==> config.mk <==
export PLATFORM = asap7
export DESIGN_NAME = word_scatter_16x32_flat
export DESIGN_NICKNAME = d
export VERILOG_FILES = /design/src/rtl/word_scatter_16x32_pkg.sv /design/src/rtl/word_scatter_16x32_if.sv /design/src/rtl/word_scatter_lane_reg.sv /design/src/rtl/word_scatter_16x32.sv /design/src/flat_wrapper.sv
export SDC_FILE = /design/constraint.sdc
export NUM_CORES = 1
export LEC_CHECK = 0
export ABC_AREA = 1
export CELL_PAD_IN_SITES_DETAIL_PLACEMENT = 1
export CELL_PAD_IN_SITES_GLOBAL_PLACEMENT = 1
export CORE_MARGIN = 2
export CORE_UTILIZATION = 44
export CORNER = BC
export DETAILED_ROUTE_END_ITERATION = 8
export DONT_BUFFER_PORTS = 1
export PLACE_DENSITY_LB_ADDON = 0.1
export SLEW_MARGIN = 20
export SYNTH_ARGS = -nofsm -noshare
export SYNTH_HDL_FRONTEND = slang
export SYNTH_SLANG_ARGS = --single-unit
==> constraint.sdc <==
# times in ps, capacitances in fF
create_clock -name clk -period 208 [get_ports clk]
set_input_delay 10.4 -clock clk [delete_from_list [all_inputs] [get_ports clk]]
set_output_delay 10.4 -clock clk [all_outputs]
set_load 1 [all_outputs]
==> src/rtl/word_scatter_16x32_pkg.sv <==
// Shared sizing and state encoding for the 16-lane word scatter bank.
package word_scatter_16x32_pkg;

    localparam int DATA_W    = 32;
    localparam int NUM_LANES = 16;
    localparam int SEL_W     = 4;

    // Distinct-lane count at which one more new lane completes the bank
    localparam logic [SEL_W:0] LAST_COUNT = (SEL_W + 1)'(NUM_LANES - 1);

    typedef enum logic {
        ST_FILL = 1'b0,
        ST_HOLD = 1'b1
    } state_t;

endpackage

==> src/rtl/word_scatter_16x32_if.sv <==
// Upstream word stream and downstream bank handshake for the scatter block.
interface word_scatter_16x32_if;
    import word_scatter_16x32_pkg::*;

    logic                          in_valid;
    logic                          in_ready;
    logic [DATA_W-1:0]             in_data;
    logic                          in_auto;
    logic [SEL_W-1:0]              in_sel;
    logic                          in_last;
    logic [NUM_LANES*DATA_W-1:0]   lane_data;
    logic [NUM_LANES-1:0]          lane_written;
    logic [SEL_W:0]                lane_count;
    logic                          bank_valid;
    logic                          bank_ready;

    modport master (
        output in_valid, in_data, in_auto, in_sel, in_last, bank_ready,
        input  in_ready, lane_data, lane_written, lane_count, bank_valid
    );

    modport slave (
        input  in_valid, in_data, in_auto, in_sel, in_last, bank_ready,
        output in_ready, lane_data, lane_written, lane_count, bank_valid
    );

endinterface

==> src/rtl/word_scatter_lane_reg.sv <==
// One lane of the bank: a word register with write enable and synchronous clear.
module word_scatter_lane_reg
    import word_scatter_16x32_pkg::*;
#(
    parameter int W = DATA_W
) (
    input  logic         clk,
    input  logic         rst,
    input  logic         we,
    input  logic [W-1:0] d,
    output logic [W-1:0] q
);

    always_ff @(posedge clk) begin
        if (rst) begin
            q <= '0;
        end else if (we) begin
            q <= d;
        end
    end

endmodule

==> src/rtl/word_scatter_16x32.sv <==
// Scatters a stream of words into 16 registered lanes and hands the bank off whole.
module word_scatter_16x32
    import word_scatter_16x32_pkg::*;
(
    input  logic                 clk,
    input  logic                 rst,
    word_scatter_16x32_if.slave  bus
);

    state_t                      state_reg, state_next;
    logic [SEL_W-1:0]            wr_ptr_reg, wr_ptr_next;
    logic [NUM_LANES-1:0]        written_reg, written_next;
    logic [SEL_W:0]              count_reg, count_next;
    logic [NUM_LANES-1:0]        lane_we;
    logic [SEL_W-1:0]            target;
    logic                        new_lane;
    logic [NUM_LANES*DATA_W-1:0] lane_data_flat;

    assign target   = bus.in_auto ? wr_ptr_reg : bus.in_sel;
    assign new_lane = ~written_reg[target];

    always_ff @(posedge clk) begin
        if (rst) begin
            state_reg   <= ST_FILL;
            wr_ptr_reg  <= '0;
            written_reg <= '0;
            count_reg   <= '0;
        end else begin
            state_reg   <= state_next;
            wr_ptr_reg  <= wr_ptr_next;
            written_reg <= written_next;
            count_reg   <= count_next;
        end
    end

    always_comb begin
        state_next   = state_reg;
        wr_ptr_next  = wr_ptr_reg;
        written_next = written_reg;
        count_next   = count_reg;
        lane_we      = '0;
        case (state_reg)
            ST_FILL: begin
                if (bus.in_valid) begin
                    lane_we[target]      = 1'b1;
                    written_next[target] = 1'b1;
                    if (new_lane) begin
                        count_next = count_reg + 1'b1;
                    end
                    if (bus.in_auto) begin
                        wr_ptr_next = wr_ptr_reg + 1'b1;
                    end
                    // A rewrite with in_last still closes the bank
                    if (bus.in_last || (new_lane && count_reg == LAST_COUNT)) begin
                        state_next = ST_HOLD;
                    end
                end
            end
            ST_HOLD: begin
                if (bus.bank_ready) begin
                    state_next   = ST_FILL;
                    wr_ptr_next  = '0;
                    written_next = '0;
                    count_next   = '0;
                end
            end
            default: state_next = ST_FILL;
        endcase
    end

    // Lane contents survive a release; only reset clears them
    generate
        for (genvar gi = 0; gi < NUM_LANES; gi++) begin : g_lane
            word_scatter_lane_reg #(.W(DATA_W)) u_lane (
                .clk (clk),
                .rst (rst),
                .we  (lane_we[gi]),
                .d   (bus.in_data),
                .q   (lane_data_flat[gi*DATA_W +: DATA_W])
            );
        end
    endgenerate

    assign bus.in_ready     = (state_reg == ST_FILL);
    assign bus.bank_valid   = (state_reg == ST_HOLD);
    assign bus.lane_data    = lane_data_flat;
    assign bus.lane_written = written_reg;
    assign bus.lane_count   = count_reg;

endmodule
==> src/flat_wrapper.sv <==
// flat-port wrapper written by rule: the top's interface ports become plain ports
module word_scatter_16x32_flat import word_scatter_16x32_pkg::*;
  (clk, rst, bus_in_valid, bus_in_data, bus_in_auto, bus_in_sel, bus_in_last, bus_bank_ready, bus_in_ready, bus_lane_data, bus_lane_written, bus_lane_count, bus_bank_valid);
  word_scatter_16x32_if bus_i ();
  input  logic clk;
  input  logic rst;
  input wire logic [$bits(bus_i.in_valid)-1:0] bus_in_valid;
  input wire logic [$bits(bus_i.in_data)-1:0] bus_in_data;
  input wire logic [$bits(bus_i.in_auto)-1:0] bus_in_auto;
  input wire logic [$bits(bus_i.in_sel)-1:0] bus_in_sel;
  input wire logic [$bits(bus_i.in_last)-1:0] bus_in_last;
  input wire logic [$bits(bus_i.bank_ready)-1:0] bus_bank_ready;
  output wire logic [$bits(bus_i.in_ready)-1:0] bus_in_ready;
  output wire logic [$bits(bus_i.lane_data)-1:0] bus_lane_data;
  output wire logic [$bits(bus_i.lane_written)-1:0] bus_lane_written;
  output wire logic [$bits(bus_i.lane_count)-1:0] bus_lane_count;
  output wire logic [$bits(bus_i.bank_valid)-1:0] bus_bank_valid;
  assign bus_i.in_valid = bus_in_valid;
  assign bus_i.in_data = bus_in_data;
  assign bus_i.in_auto = bus_in_auto;
  assign bus_i.in_sel = bus_in_sel;
  assign bus_i.in_last = bus_in_last;
  assign bus_i.bank_ready = bus_bank_ready;
  assign bus_in_ready = bus_i.in_ready;
  assign bus_lane_data = bus_i.lane_data;
  assign bus_lane_written = bus_i.lane_written;
  assign bus_lane_count = bus_i.lane_count;
  assign bus_bank_valid = bus_i.bank_valid;
  word_scatter_16x32 u_core (.clk(clk), .rst(rst), .bus(bus_i));
endmodule
# Yosys cells after proc, flatten, opt, wreduce, memory -nomap -nowiden
# Index checks and enable logic that the tools add are counted.
# W data, S select, Z words.
[totals] regBits=538 word_cells=60
[op_classes] n_addsub=2 magnitude_cmp=2 eq_ne=5 muxes=22 bitwise=3 n_reduce_logical=6
[op_table] cell="$mux W16" n=4
[op_table] cell="$pmux W16 S2" n=1
[op_table] cell="$mux W4" n=4
[op_table] cell="$or A16 B16 Y16" n=1
[op_table] cell="$mux W5" n=3
[op_table] cell="$pmux W5 S2" n=1
[op_table] cell="$ne A2 B2 Y1 const B" n=4
[op_table] cell="$pmux W4 S2" n=1
[op_table] cell="$reduce_and A3 Y1" n=2
[op_table] cell="$add A5 B1 Y5 const B" n=1
[op_table] cell="$eq A5 B4 Y1 const B" n=1
[op_table] cell="$lt A4 B5 Y1 const B" n=1
[op_table] cell="$mux W1" n=5
[op_table] cell="$add A4 B1 Y4 const B" n=1
[op_table] cell="$bmux W1 S4" n=1
[op_table] cell="$demux W1 S4" n=1
[op_table] cell="$ge A4 B1 Y1 const B" n=1
[op_table] cell="$logic_and A1 B1 Y1" n=2
[op_table] cell="$not A1 Y1" n=2
[op_table] cell="$pmux W1 S2" n=1
[op_table] cell="$reduce_and A2 Y1" n=1
[op_table] cell="$logic_or A1 B1 Y1" n=1

# Depth between registers and ports, before layout
# Gate-level depths: netlist of the first run.
[logic_depth] word_depth=9 mapped_depth=12 depth_no_buf=11

# Modules after synthesis
# A second synthesis of the first run with hierarchy kept.
[hier_totals] cells_unflattened=2971 hier_area_um2=433.347
[modules_own_cells] module="word_scatter_lane_reg" instances=16 cells_per_inst=172 area_per_inst_um2=25.573 seq_area_each_um2=9.331
[modules_own_cells] module="word_scatter_16x32" instances=1 cells_per_inst=219 area_per_inst_um2=24.174 seq_area_each_um2=7.582

# Least setup slack after synthesis of the first run
# Ideal clock, no wire load.
[synth_path] path_type="reg-to-reg" from="register u_core.wr_ptr_reg[0]" to="register u_core.g_lane[2].u_lane.q[23]" t_arrival_ps=202.0 setup_slack_ps=-9.1 stages_incl_launch_ff=10 n_path_buf=2 path_cell_list="DFFHQNx1 > BUFx4f > AND2x4 > NOR2x2 > NOR2x2 > NAND2x2 > NOR2x2 > BUFx4f > NAND2x1 > OA211x2"
[synth_between] elab_chain_len=7
[synth_rtl] element="start, declared" line_no="word_scatter_16x32.sv:11" text="logic [SEL_W-1:0] wr_ptr_reg, wr_ptr_next;"
[synth_rtl] element="start signal, assigned" line_no="word_scatter_16x32.sv:30" text="wr_ptr_reg <= wr_ptr_next;"
[synth_rtl] element="$mux W4 *" line_no="word_scatter_16x32.sv:19" text="assign target = bus.in_auto ? wr_ptr_reg : bus.in_sel;"
[synth_rtl] element="$lt A4 B5 Y1 (implied by the code) / $ge A4 B1 Y1 (equally long branches)" line_no="word_scatter_16x32.sv:45" text="lane_we[target] = 1'b1;"
[synth_rtl] element="$logic_and A1 B1 Y1 (implied by the code)" line_no="word_scatter_16x32.sv:45"
[synth_rtl] element="$mux W1 (implied by the code)" line_no="word_scatter_16x32.sv:45"
[synth_rtl] element="$demux W1 S4 *" line_no="word_scatter_16x32.sv:45"
[synth_rtl] element="$mux W16 *" line_no="word_scatter_16x32.sv:44" text="if (bus.in_valid) begin"
[synth_rtl] element="$mux W16 *" line_no="word_scatter_16x32.sv:42" text="case (state_reg)"
[synth_rtl] element="end signal, assigned" line_no="word_scatter_lane_reg.sv:16" text="q <= '0;"
[synth_rtl] element="end signal, assigned" line_no="word_scatter_lane_reg.sv:18" text="q <= d;"
[synth_rtl] element="end, declared" line_no="word_scatter_lane_reg.sv:11" text="output logic [W-1:0] q"
# Every way passes the cells marked *; elsewhere a longest branch is shown, timed or not.
# A chain may end at the register's enable or synchronous reset.

# Worst setup path in the final report of the first run
[layout_path] from="register u_core.wr_ptr_reg[1]" to="register u_core.g_lane[6].u_lane.q[0]"
[layout_between] elab_chain_len=7
[layout_rtl] element="$mux W4 *" line_no="word_scatter_16x32.sv:19"
[layout_rtl] element="$lt A4 B5 Y1 (implied by the code) / $ge A4 B1 Y1 (equally long branches)" line_no="word_scatter_16x32.sv:45"
[layout_rtl] element="$logic_and A1 B1 Y1 (implied by the code)" line_no="word_scatter_16x32.sv:45"
[layout_rtl] element="$mux W1 (implied by the code)" line_no="word_scatter_16x32.sv:45"
[layout_rtl] element="$demux W1 S4 *" line_no="word_scatter_16x32.sv:45"
[layout_rtl] element="$mux W16 *" line_no="word_scatter_16x32.sv:44"
[layout_rtl] element="$mux W16 *" line_no="word_scatter_16x32.sv:42"
[layout_rtl] element="end signal, assigned" line_no="word_scatter_lane_reg.sv:16"
[layout_rtl] element="end signal, assigned" line_no="word_scatter_lane_reg.sv:18"
[layout_rtl] element="end, declared" line_no="word_scatter_lane_reg.sv:11"
# Marks and branches as above.

==> flow_summary.ini, run 1 <==
[outcome]
status = complete, but fails checks
violations = setup timing

[floorplanning]
dieHeight_um = 31.0
dieArea_um2 = 964
initial_core_util = 0.447
core_area_um2 = 720
ios = 577
rows = 99
fp.dieW_um = 31.0

[route]
vias = 23400
wirelength_m2_um = 3860
vias_per_cell = 7.94
wl_m4_um = 1790
routed.top_layer = M6
wl_m3_um = 4690
drc = 0
drt_pre_antenna_iters = 4
routed_wl_um = 10900
drtIter0Drc = 405
drtAntennaViolNets = 0
wl_per_cell_um = 3.70

[clock_tree]
cts.sinks = 538
cts_root_buf = BUFx8
path_clk_slew_ps = 15
insertion_delay_ps = 78
cts_tree = built
clockBufferDepth = 3
numCtsBuffers = 30
h-tree-depth = 1

[synthesis]
yosys_warnings = 1
ys_ff_latch = 538
syn_area_per_cell_um2 = 0.129
synthCells = 2502
synth-seq-area-share = 0.487
synth.distinct_cells = 30
synth_nets = 2544
netlist_area_um2 = 322

[power]
power_leakage_nw = 262
total_power_w = 0.00812
power_frac_comb = 0.100
p_sw_frac = 0.245
power_density_mw_per_mm2 = 22600
vdd_drop_max_uv = 12800
p_clk_frac = 0.397
seq_power_share = 0.503
p_switching_w = 0.00199
internal_power_w = 0.00613

[worst_setup_path]
endpoint_kind = register
crit_buf_inv = 1
required_ps = 270
cp.arrival_ps = 276
path_cells = NAND2x2 -> OAI21x1 -> NOR2x2 -> NAND2x2 -> NOR2x2 -> BUFx6f -> OA21x2 -> OA21x2
crit_path_top_delay_cell = DFFHQNx1
worstSetupPathType = register to register
cp_top_family = simple AND/OR/NAND/NOR gates
startpoint_type = register
rrSetupSlack_ps = -5
worstPathMaxFanout = 10
critPathMaxStageDelay_ps = 45

[layout]
fillCellCount = 4751
diodes = 0
final_cell_mix = OA21x2, INVx1, DFFHQNx1
largest-register = u_core.g_lane.u_lane.q
drive_gt1_frac = 0.498
layout_commonest_cell = OA21x2
fin_nets = 2720
largest_reg_flops = 512
area_growth_pct = 11.8
final_cell_count_no_fill = 2950

[grt]
grt_util_all_layers = 0.125
grt_pass1_wl_um = 14500
grt_overflow = 0
grt_max_degree = 90
grt_pass1_vias = 20300

[placement]
dpl.hpwl_um = 7340
dp_cells = 2662
dp_slack_ps = -7.33
gp_congestion = 0.594
port_buffers = 0

[worst_hold_path]
hp-class = input port to register

[sta]
drv_slew = 0
tightest_slew_ps = 96.9
fin_skew_ps = 10.3
finalCritPeriodShare = 1.03
slew_headroom = 0.697
finalHoldViolCount = 0
setup_slack_ps = -5.40
rsz0062_at_grt = yes
final.setup.tns_ps = -312
finalCriticalPeriod_ps = 213
finalSetupViolCount = 146
max_freq_ghz = 4.69

[flow_run]
drv_cap = 0
==> Yosys cell counts <==
master,number,share of area
OA21x2,710,0.23
INVx1,582,0.079
DFFHQNx1,538,0.49
NAND2x1,177,0.048
OA211x2,165,0.060
BUFx2,136,0.031
BUFx3,34,0.0092
NOR2x1,28,0.0076
AND2x2,15,0.0041
NOR2x2,14,0.0063
OAI21x1,14,0.0051
AOI21x1,13,0.0047
BUFx6f,12,0.0054
BUFx12f,11,0.0090
AO21x1,10,0.0027
INVx2,10,0.0018
NAND2x2,6,0.0027
AND2x4,5,0.0023
XOR2x2,4,0.0020
AND3x1,2,0.00054
AND3x4,2,0.0013
AO21x2,2,0.00063
BUFx4f,2,0.00072
INVx3,2,0.00045
INVx4,2,0.00054
NAND3x1,2,0.0010
AND3x2,1,0.00032
AND4x1,1,0.00032
AND5x1,1,0.00036
AOI22x1,1,0.00045
==> through the flow <==
stage | util | hold WS [ps] | area (µm²)
3_3_place_gp | 0.451 | 7.15 | 325
2_1_floorplan | - | 12.9 | 322
5_1_grt | 0.499 | 0.649 | 360
6_report | 0.499 | 1.77 | 360
3_5_place_dp | 0.451 | 7.25 | 325
4_1_cts | 0.489 | -68.8 | 352
==> final timing paths <==
kind | startpoint | to | cells past startpoint
setup reg to reg | u_core.wr_ptr_reg[1] | u_core.g_lane[6].u_lane.q[0] | 8
hold reg to reg | u_core.g_lane[0].u_lane.q[13] | u_core.g_lane[0].u_lane.q[13] | 2
hold / removal | bus_in_data[0] | u_core.g_lane[11].u_lane.q[0] | 5
setup / recovery | u_core.wr_ptr_reg[1] | u_core.g_lane[6].u_lane.q[0] | 8
==> power by group through the flow <==
stage	Combinational, W	Clock [W]	Sequential, W
3_5_place_dp	0.000618	0	0.00422
5_1_grt	0.000851	0.00334	0.00408
2_1_floorplan	0.000568	0	0.00422
6_report	0.000815	0.00322	0.00409
3_3_place_gp	0.000613	0	0.00422
4_1_cts	0.000781	0.00324	0.00409
==> tightest hold or removal path, stage by stage <==
cell	delay (ps)
BUFx2	11
BUFx2	13
BUFx2	14
BUFx2	25
OA21x2	21
==> logic make-up (layout without fill, tap and decap cells) <==
logic type	after synthesis	in the layout	synth area share
flip-flops	538	538	0.487
AND/OR/NAND/NOR	254	254	0.0749
buffers and inverters	791	991	0.137
XOR/XNOR	4	4	0.00199
AO/OA/AOI/OAI	915	915	0.299
==> final cells by class <==
cell class / count / area (µm²) / area share
clock buffers: 44 / 12.4 / 0.0344
clock inverters: 12 / 1.59 / 0.00442
inverters: 596 / 26.6 / 0.0739
multi-input cells: 1173 / 122 / 0.338
flip-flops and latches: 538 / 157 / 0.436
well taps: 248 / 7.23 / 0.0201
repair buffers: 339 / 33.5 / 0.0930
==> metal layers <==
layer	vias to the layer above	GRT usage
M4	386	0.0831
M3	1652	0.228
M2	13200	0.270
M1	8181	-
M7	-	0
M6	0	0.000251
M5	6	0.0371
==> repair_timing <==
| action | CTS | global route |
|---|---|---|
| hold buffers | 182 | 12 |
| endpoints found under the hold margin | 536 | 36 |
| pin swaps | 8 | 37 |
| gates resized for setup | 4 | 92 |
| setup buffers | 3 | 10 |
| setup endpoints to repair | 68 | 329 |
| gates cloned | 1 | 25 |
Note: power is estimated with default switching activity, not from simulation.
==> run 2: changes to the inputs <==
--- a/config.mk
+++ b/config.mk
@@ -18,3 +18,4 @@
 export SYNTH_ARGS = -nofsm -noshare
 export SYNTH_HDL_FRONTEND = slang
 export SYNTH_SLANG_ARGS = --single-unit
+export TNS_END_PERCENT = 20
==> flow_summary.ini, run 2 (synthesized netlist as in run 1, its figures left out) <==
[outcome]
violations = hold timing, setup timing
status = complete, but fails checks

[worst_setup_path]
critPathMaxStageDelay_ps = 47
ff2ff_path_depth = 9
crit_cells = 9
r2r_end = u_core.g_lane[14].u_lane.q[7]
endpoint_kind = register
crit_buf_inv = 2
crit_end = u_core.g_lane[14].u_lane.q[7]
rrSetupSlack_ps = -6
cp.arrival_ps = 281
path_cells = AND2x4 -> NOR2x2 -> NOR2x2 -> NAND2x2 -> BUFx6f -> NOR2x2 -> BUFx6f -> NAND2x1 -> OA211x2
startpoint_type = register
crit_path_top_delay_cell = DFFHQNx1
worstSetupPathType = register to register
rr_startpoint = u_core.wr_ptr_reg[0]
worstPathMaxFanout = 23
cp_top_family = simple AND/OR/NAND/NOR gates
required_ps = 276
startpoint = u_core.wr_ptr_reg[0]
crit_path_frequent_cell = NOR2x2

[placement]
port_buffers = 0
placement.cell_area_um2 = 324
dpl.hpwl_um = 7370
gp_congestion = 0.580

[layout]
fin_nets = 2673
diodes = 0
fillCellCount = 4707
layout_commonest_cell = OA21x2
largest-register = u_core.g_lane.u_lane.q
drive_gt1_frac = 0.485
finalCoreUtilization = 0.489
final_cell_mix = OA21x2, INVx1, DFFHQNx1
area_growth_pct = 9.48
largest_reg_flops = 512
postLayoutCellArea_um2 = 352

[clock_tree]
cts_tree = built
clockBufferDepth = 3
insertion_delay_ps = 79
numCtsBuffers = 29
h-tree-depth = 1
cts_root_buf = BUFx8
hold_buffers = 178
path_clk_slew_ps = 18
cts.sinks = 538

[floorplanning]
ios = 577
dieHeight_um = 31.0
dieArea_um2 = 964
rows = 99
fp.dieW_um = 31.0
core_area_um2 = 720
initial_core_util = 0.447

[sta]
tightest_slew_ps = 130
max_freq_ghz = 4.68
rsz0062_at_grt = yes
fin_skew_ps = 10.8
setup_slack_ps = -5.59
finalHoldViolCount = 6
finalSetupViolCount = 44
finalCritPeriodShare = 1.03
final.setup.tns_ps = -119
drv_slew = 0
slew_headroom = 0.595
hold_ws_ps = -76.1
finalCriticalPeriod_ps = 214

[grt]
grt_max_degree = 54
grt_overflow = 0
grt_util_all_layers = 0.124
grt_pass1_vias = 20200
grt_pass1_wl_um = 14400

[power]
power_density_mw_per_mm2 = 22300
power_leakage_nw = 253
vdd_drop_max_uv = 14200

[route]
routed_wl_um = 10600
drtAntennaViolNets = 0
vias_per_cell = 7.87
wirelength_m2_um = 3660
drc = 0
wl_m3_um = 4580
wl_m4_um = 1840
vias = 22800
drt_pre_antenna_iters = 4
wl_per_cell_um = 3.66
drtIter0Drc = 473

[worst_hold_path]
hp-class = input port to register

[flow_run]
drv_cap = 0
==> run 2: worst min-delay path by stage <==
stage	start	end	slack, ps	cells after the start
after floorplan	bus_in_last	u_core.bus.bank_valid	13	2
after global placement	rst	u_core.bus.lane_written[7]	7	1
after detailed placement	rst	u_core.bus.lane_written[7]	8	1
after CTS	rst	u_core.bus.lane_count[2]	-82	1
after global routing	rst	u_core.bus.lane_count[3]	-80	1
final	rst	u_core.bus.lane_count[3]	-76	1
==> run 2: per-stage QoR <==
step	power [W]	std cells	worst slack [ps]
2_1_floorplan	0.00479	2502	-3.52
3_3_place_gp	0.00483	2659	-4.66
3_5_place_dp	0.00484	2659	-8.29
4_1_cts	0.00786	2890	-1.07
5_1_grt	0.00800	2901	-13.1
6_report	0.00784	2901	-5.59
==> run 2: layer usage <==
layer  part of all wire  GRT usage  vias up
M3                 0.43      0.232     1527
M6                    0          0        0
M2                 0.35      0.252    12800
M5                0.050     0.0320        8
M1                    -          -     8085
M7                    0          0        -
M4                 0.17     0.0973      389
==> run 2: area by class of cell <==
type | count | area (µm²) | area share
Clock buffer | 47 | 11.4 | 0.0325
Clock inverter | 6 | 0.831 | 0.00236
Inverter | 596 | 26.5 | 0.0752
Multi-Input combinational cell | 1173 | 121 | 0.344
Sequential cell | 538 | 157 | 0.445
Tap cell | 248 | 7.23 | 0.0205
Timing Repair Buffer | 293 | 28.3 | 0.0804
==> run 2: repair_timing <==
action	CTS	global route
setup endpoints to repair	38	208
cloned	0	8
setup buffers	0	3
endpoints found under the hold margin	538	6
gates resized for setup	5	34
pin swaps	1	26
==> run 2: where the power goes <==
part	total (W)	switching (W)	internal, W
clock network	0.00298	0.00143	0.00155
registers	0.00409	0.0000340	0.00405
logic	0.000783	0.000454	0.000329
==> run 3: changes to the inputs <==
--- a/config.mk
+++ b/config.mk
@@ -13,7 +13,8 @@
 export CORNER = BC
 export DETAILED_ROUTE_END_ITERATION = 8
 export DONT_BUFFER_PORTS = 1
-export PLACE_DENSITY_LB_ADDON = 0.1
+export PLACE_DENSITY = 0.74
+export RECOVER_POWER = 50
 export SLEW_MARGIN = 20
 export SYNTH_ARGS = -nofsm -noshare
 export SYNTH_HDL_FRONTEND = slang
==> flow_summary.ini, run 3 (synthesized netlist as in run 1, its figures left out) <==
[outcome]
status = complete, but fails checks
violations = hold timing, setup timing

[clock_tree]
numCtsBuffers = 28
clockBufferDepth = 3
h-tree-depth = 1
path_clk_slew_ps = 16
cts_root_buf = BUFx8
cts_tree = built
insertion_delay_ps = 80
cts.sinks = 538
hold_buffers = 199

[worst_hold_path]
min_to = u_core.g_lane[3].u_lane.q[22]
hp-start = bus_in_data[22]
whs_path_depth = 1
hp-class = input port to register

[worst_setup_path]
endpoint_kind = register
rrSetupSlack_ps = -12
worstPathMaxFanout = 7
required_ps = 277
cp.arrival_ps = 289
startpoint_type = register
ff2ff_path_depth = 10
r2r_end = u_core.g_lane[14].u_lane.q[7]
worstSetupPathType = register to register
rr_startpoint = u_core.wr_ptr_reg[1]

[route]
drt_pre_antenna_iters = 4
routed_wl_um = 10800
vias_per_cell = 8.00
drc = 0
wl_per_cell_um = 3.67
drtAntennaViolNets = 0
drtIter0Drc = 514
vias = 23500

[flow_run]
drv_cap = 0

[power]
power_leakage_nw = 257
vdd_drop_max_uv = 14200
power_density_mw_per_mm2 = 22000

[layout]
largest_reg_flops = 512
final_cell_mix = OA21x2, INVx1, DFFHQNx1
diodes = 0
largest-register = u_core.g_lane.u_lane.q
fin_nets = 2705
area_growth_pct = 10.5
drive_gt1_frac = 0.493
final_cell_count_no_fill = 2933
layout_commonest_cell = OA21x2
postLayoutCellArea_um2 = 356

[sta]
fin_skew_ps = 9.03
slew_headroom = 0.729
rsz0062_at_grt = yes
finalSetupViolCount = 276
finalHoldViolCount = 12
finalCritPeriodShare = 1.06
hold_ws_ps = -54.4
tightest_slew_ps = 86.7
max_freq_ghz = 4.54
drv_slew = 0
finalCriticalPeriod_ps = 220
setup_slack_ps = -12.4

[floorplanning]
core_area_um2 = 720
fp.dieW_um = 31.0
dieHeight_um = 31.0
dieArea_um2 = 964
rows = 99
ios = 577
initial_core_util = 0.447

[placement]
placement.cell_area_um2 = 324
gp_congestion = 0.593
dpl.hpwl_um = 7300
port_buffers = 0
dp_slack_ps = -11.2
dp_cells = 2658

[grt]
grt_pass1_vias = 20600
grt_pass1_wl_um = 14600
grt_max_degree = 67
grt_overflow = 0
grt_util_all_layers = 0.125
[run 3: area by class of cell]
class | count | area [µm²]
fillers | 4692 | 365
flip-flops and latches | 538 | 157
multi-input cells | 1174 | 122
repair buffers | 325 | 31.6
inverters | 596 | 26.5
clock buffers | 47 | 11.4
well taps | 248 | 7.23
clock inverters | 5 | 0.452
[run 3: layer usage]
layer,track usage,wire length (µm)
M2,0.271,3730
M6,0,13
M7,0,0
M3,0.236,4730
M5,0.0271,457
M4,0.0823,1850
[run 3: worst max-delay path, cell delays in order, from the launching register on]
cell and delay (ps):
DFFHQNx1 47, NAND2x2 8, OAI21x1 12, BUFx6f 18, NOR2x2 10, NAND2x2 21
NOR2x2 17, BUFx6f 19, BUFx6f 18, NAND2x1 9, OA211x2 21
[run 3: timing repair]
item	4_1_cts	5_1_grt
setup buffers	3	6
gates resized for setup	8	56
endpoints found under the setup margin	100	419
hold endpoints to repair	538	12
pin swaps	4	67
gates cloned	2	13
[run 3: worst max path at each step]
stage | startpoint | endpoint | cells past startpoint
final | u_core.wr_ptr_reg[1] | u_core.g_lane[14].u_lane.q[7] | 10
after global routing | u_core.wr_ptr_reg[1] | u_core.g_lane[3].u_lane.q[19] | 10
after CTS | u_core.wr_ptr_reg[1] | u_core.g_lane[15].u_lane.q[22] | 9
after detailed placement | u_core.wr_ptr_reg[1] | u_core.g_lane[12].u_lane.q[27] | 9
after global placement | u_core.wr_ptr_reg[1] | u_core.g_lane[12].u_lane.q[27] | 9
after floorplan | u_core.wr_ptr_reg[0] | u_core.g_lane[2].u_lane.q[10] | 9
[run 3: report_power, final]
part           leakage (nW)  internal (W)  switching [W]
Combinational           157      0.000341       0.000463
Sequential             88.6       0.00405      0.0000345
Clock                  11.5       0.00154        0.00141
Total                   257       0.00593        0.00190
[run 3: stage by stage]
stage | TNS [ps] | utilization | power [W] | hold WS (ps)
finish | -1613 | 0.494 | 0.00784 | -54.4
floorplan | -161 | - | 0.00479 | 12.9
global route | -3499 | 0.494 | 0.00798 | -57.1
detailed placement | -568 | 0.450 | 0.00483 | 7.06
CTS | -36.4 | 0.488 | 0.00784 | -59.4
global placement | -394 | 0.450 | 0.00483 | 6.73
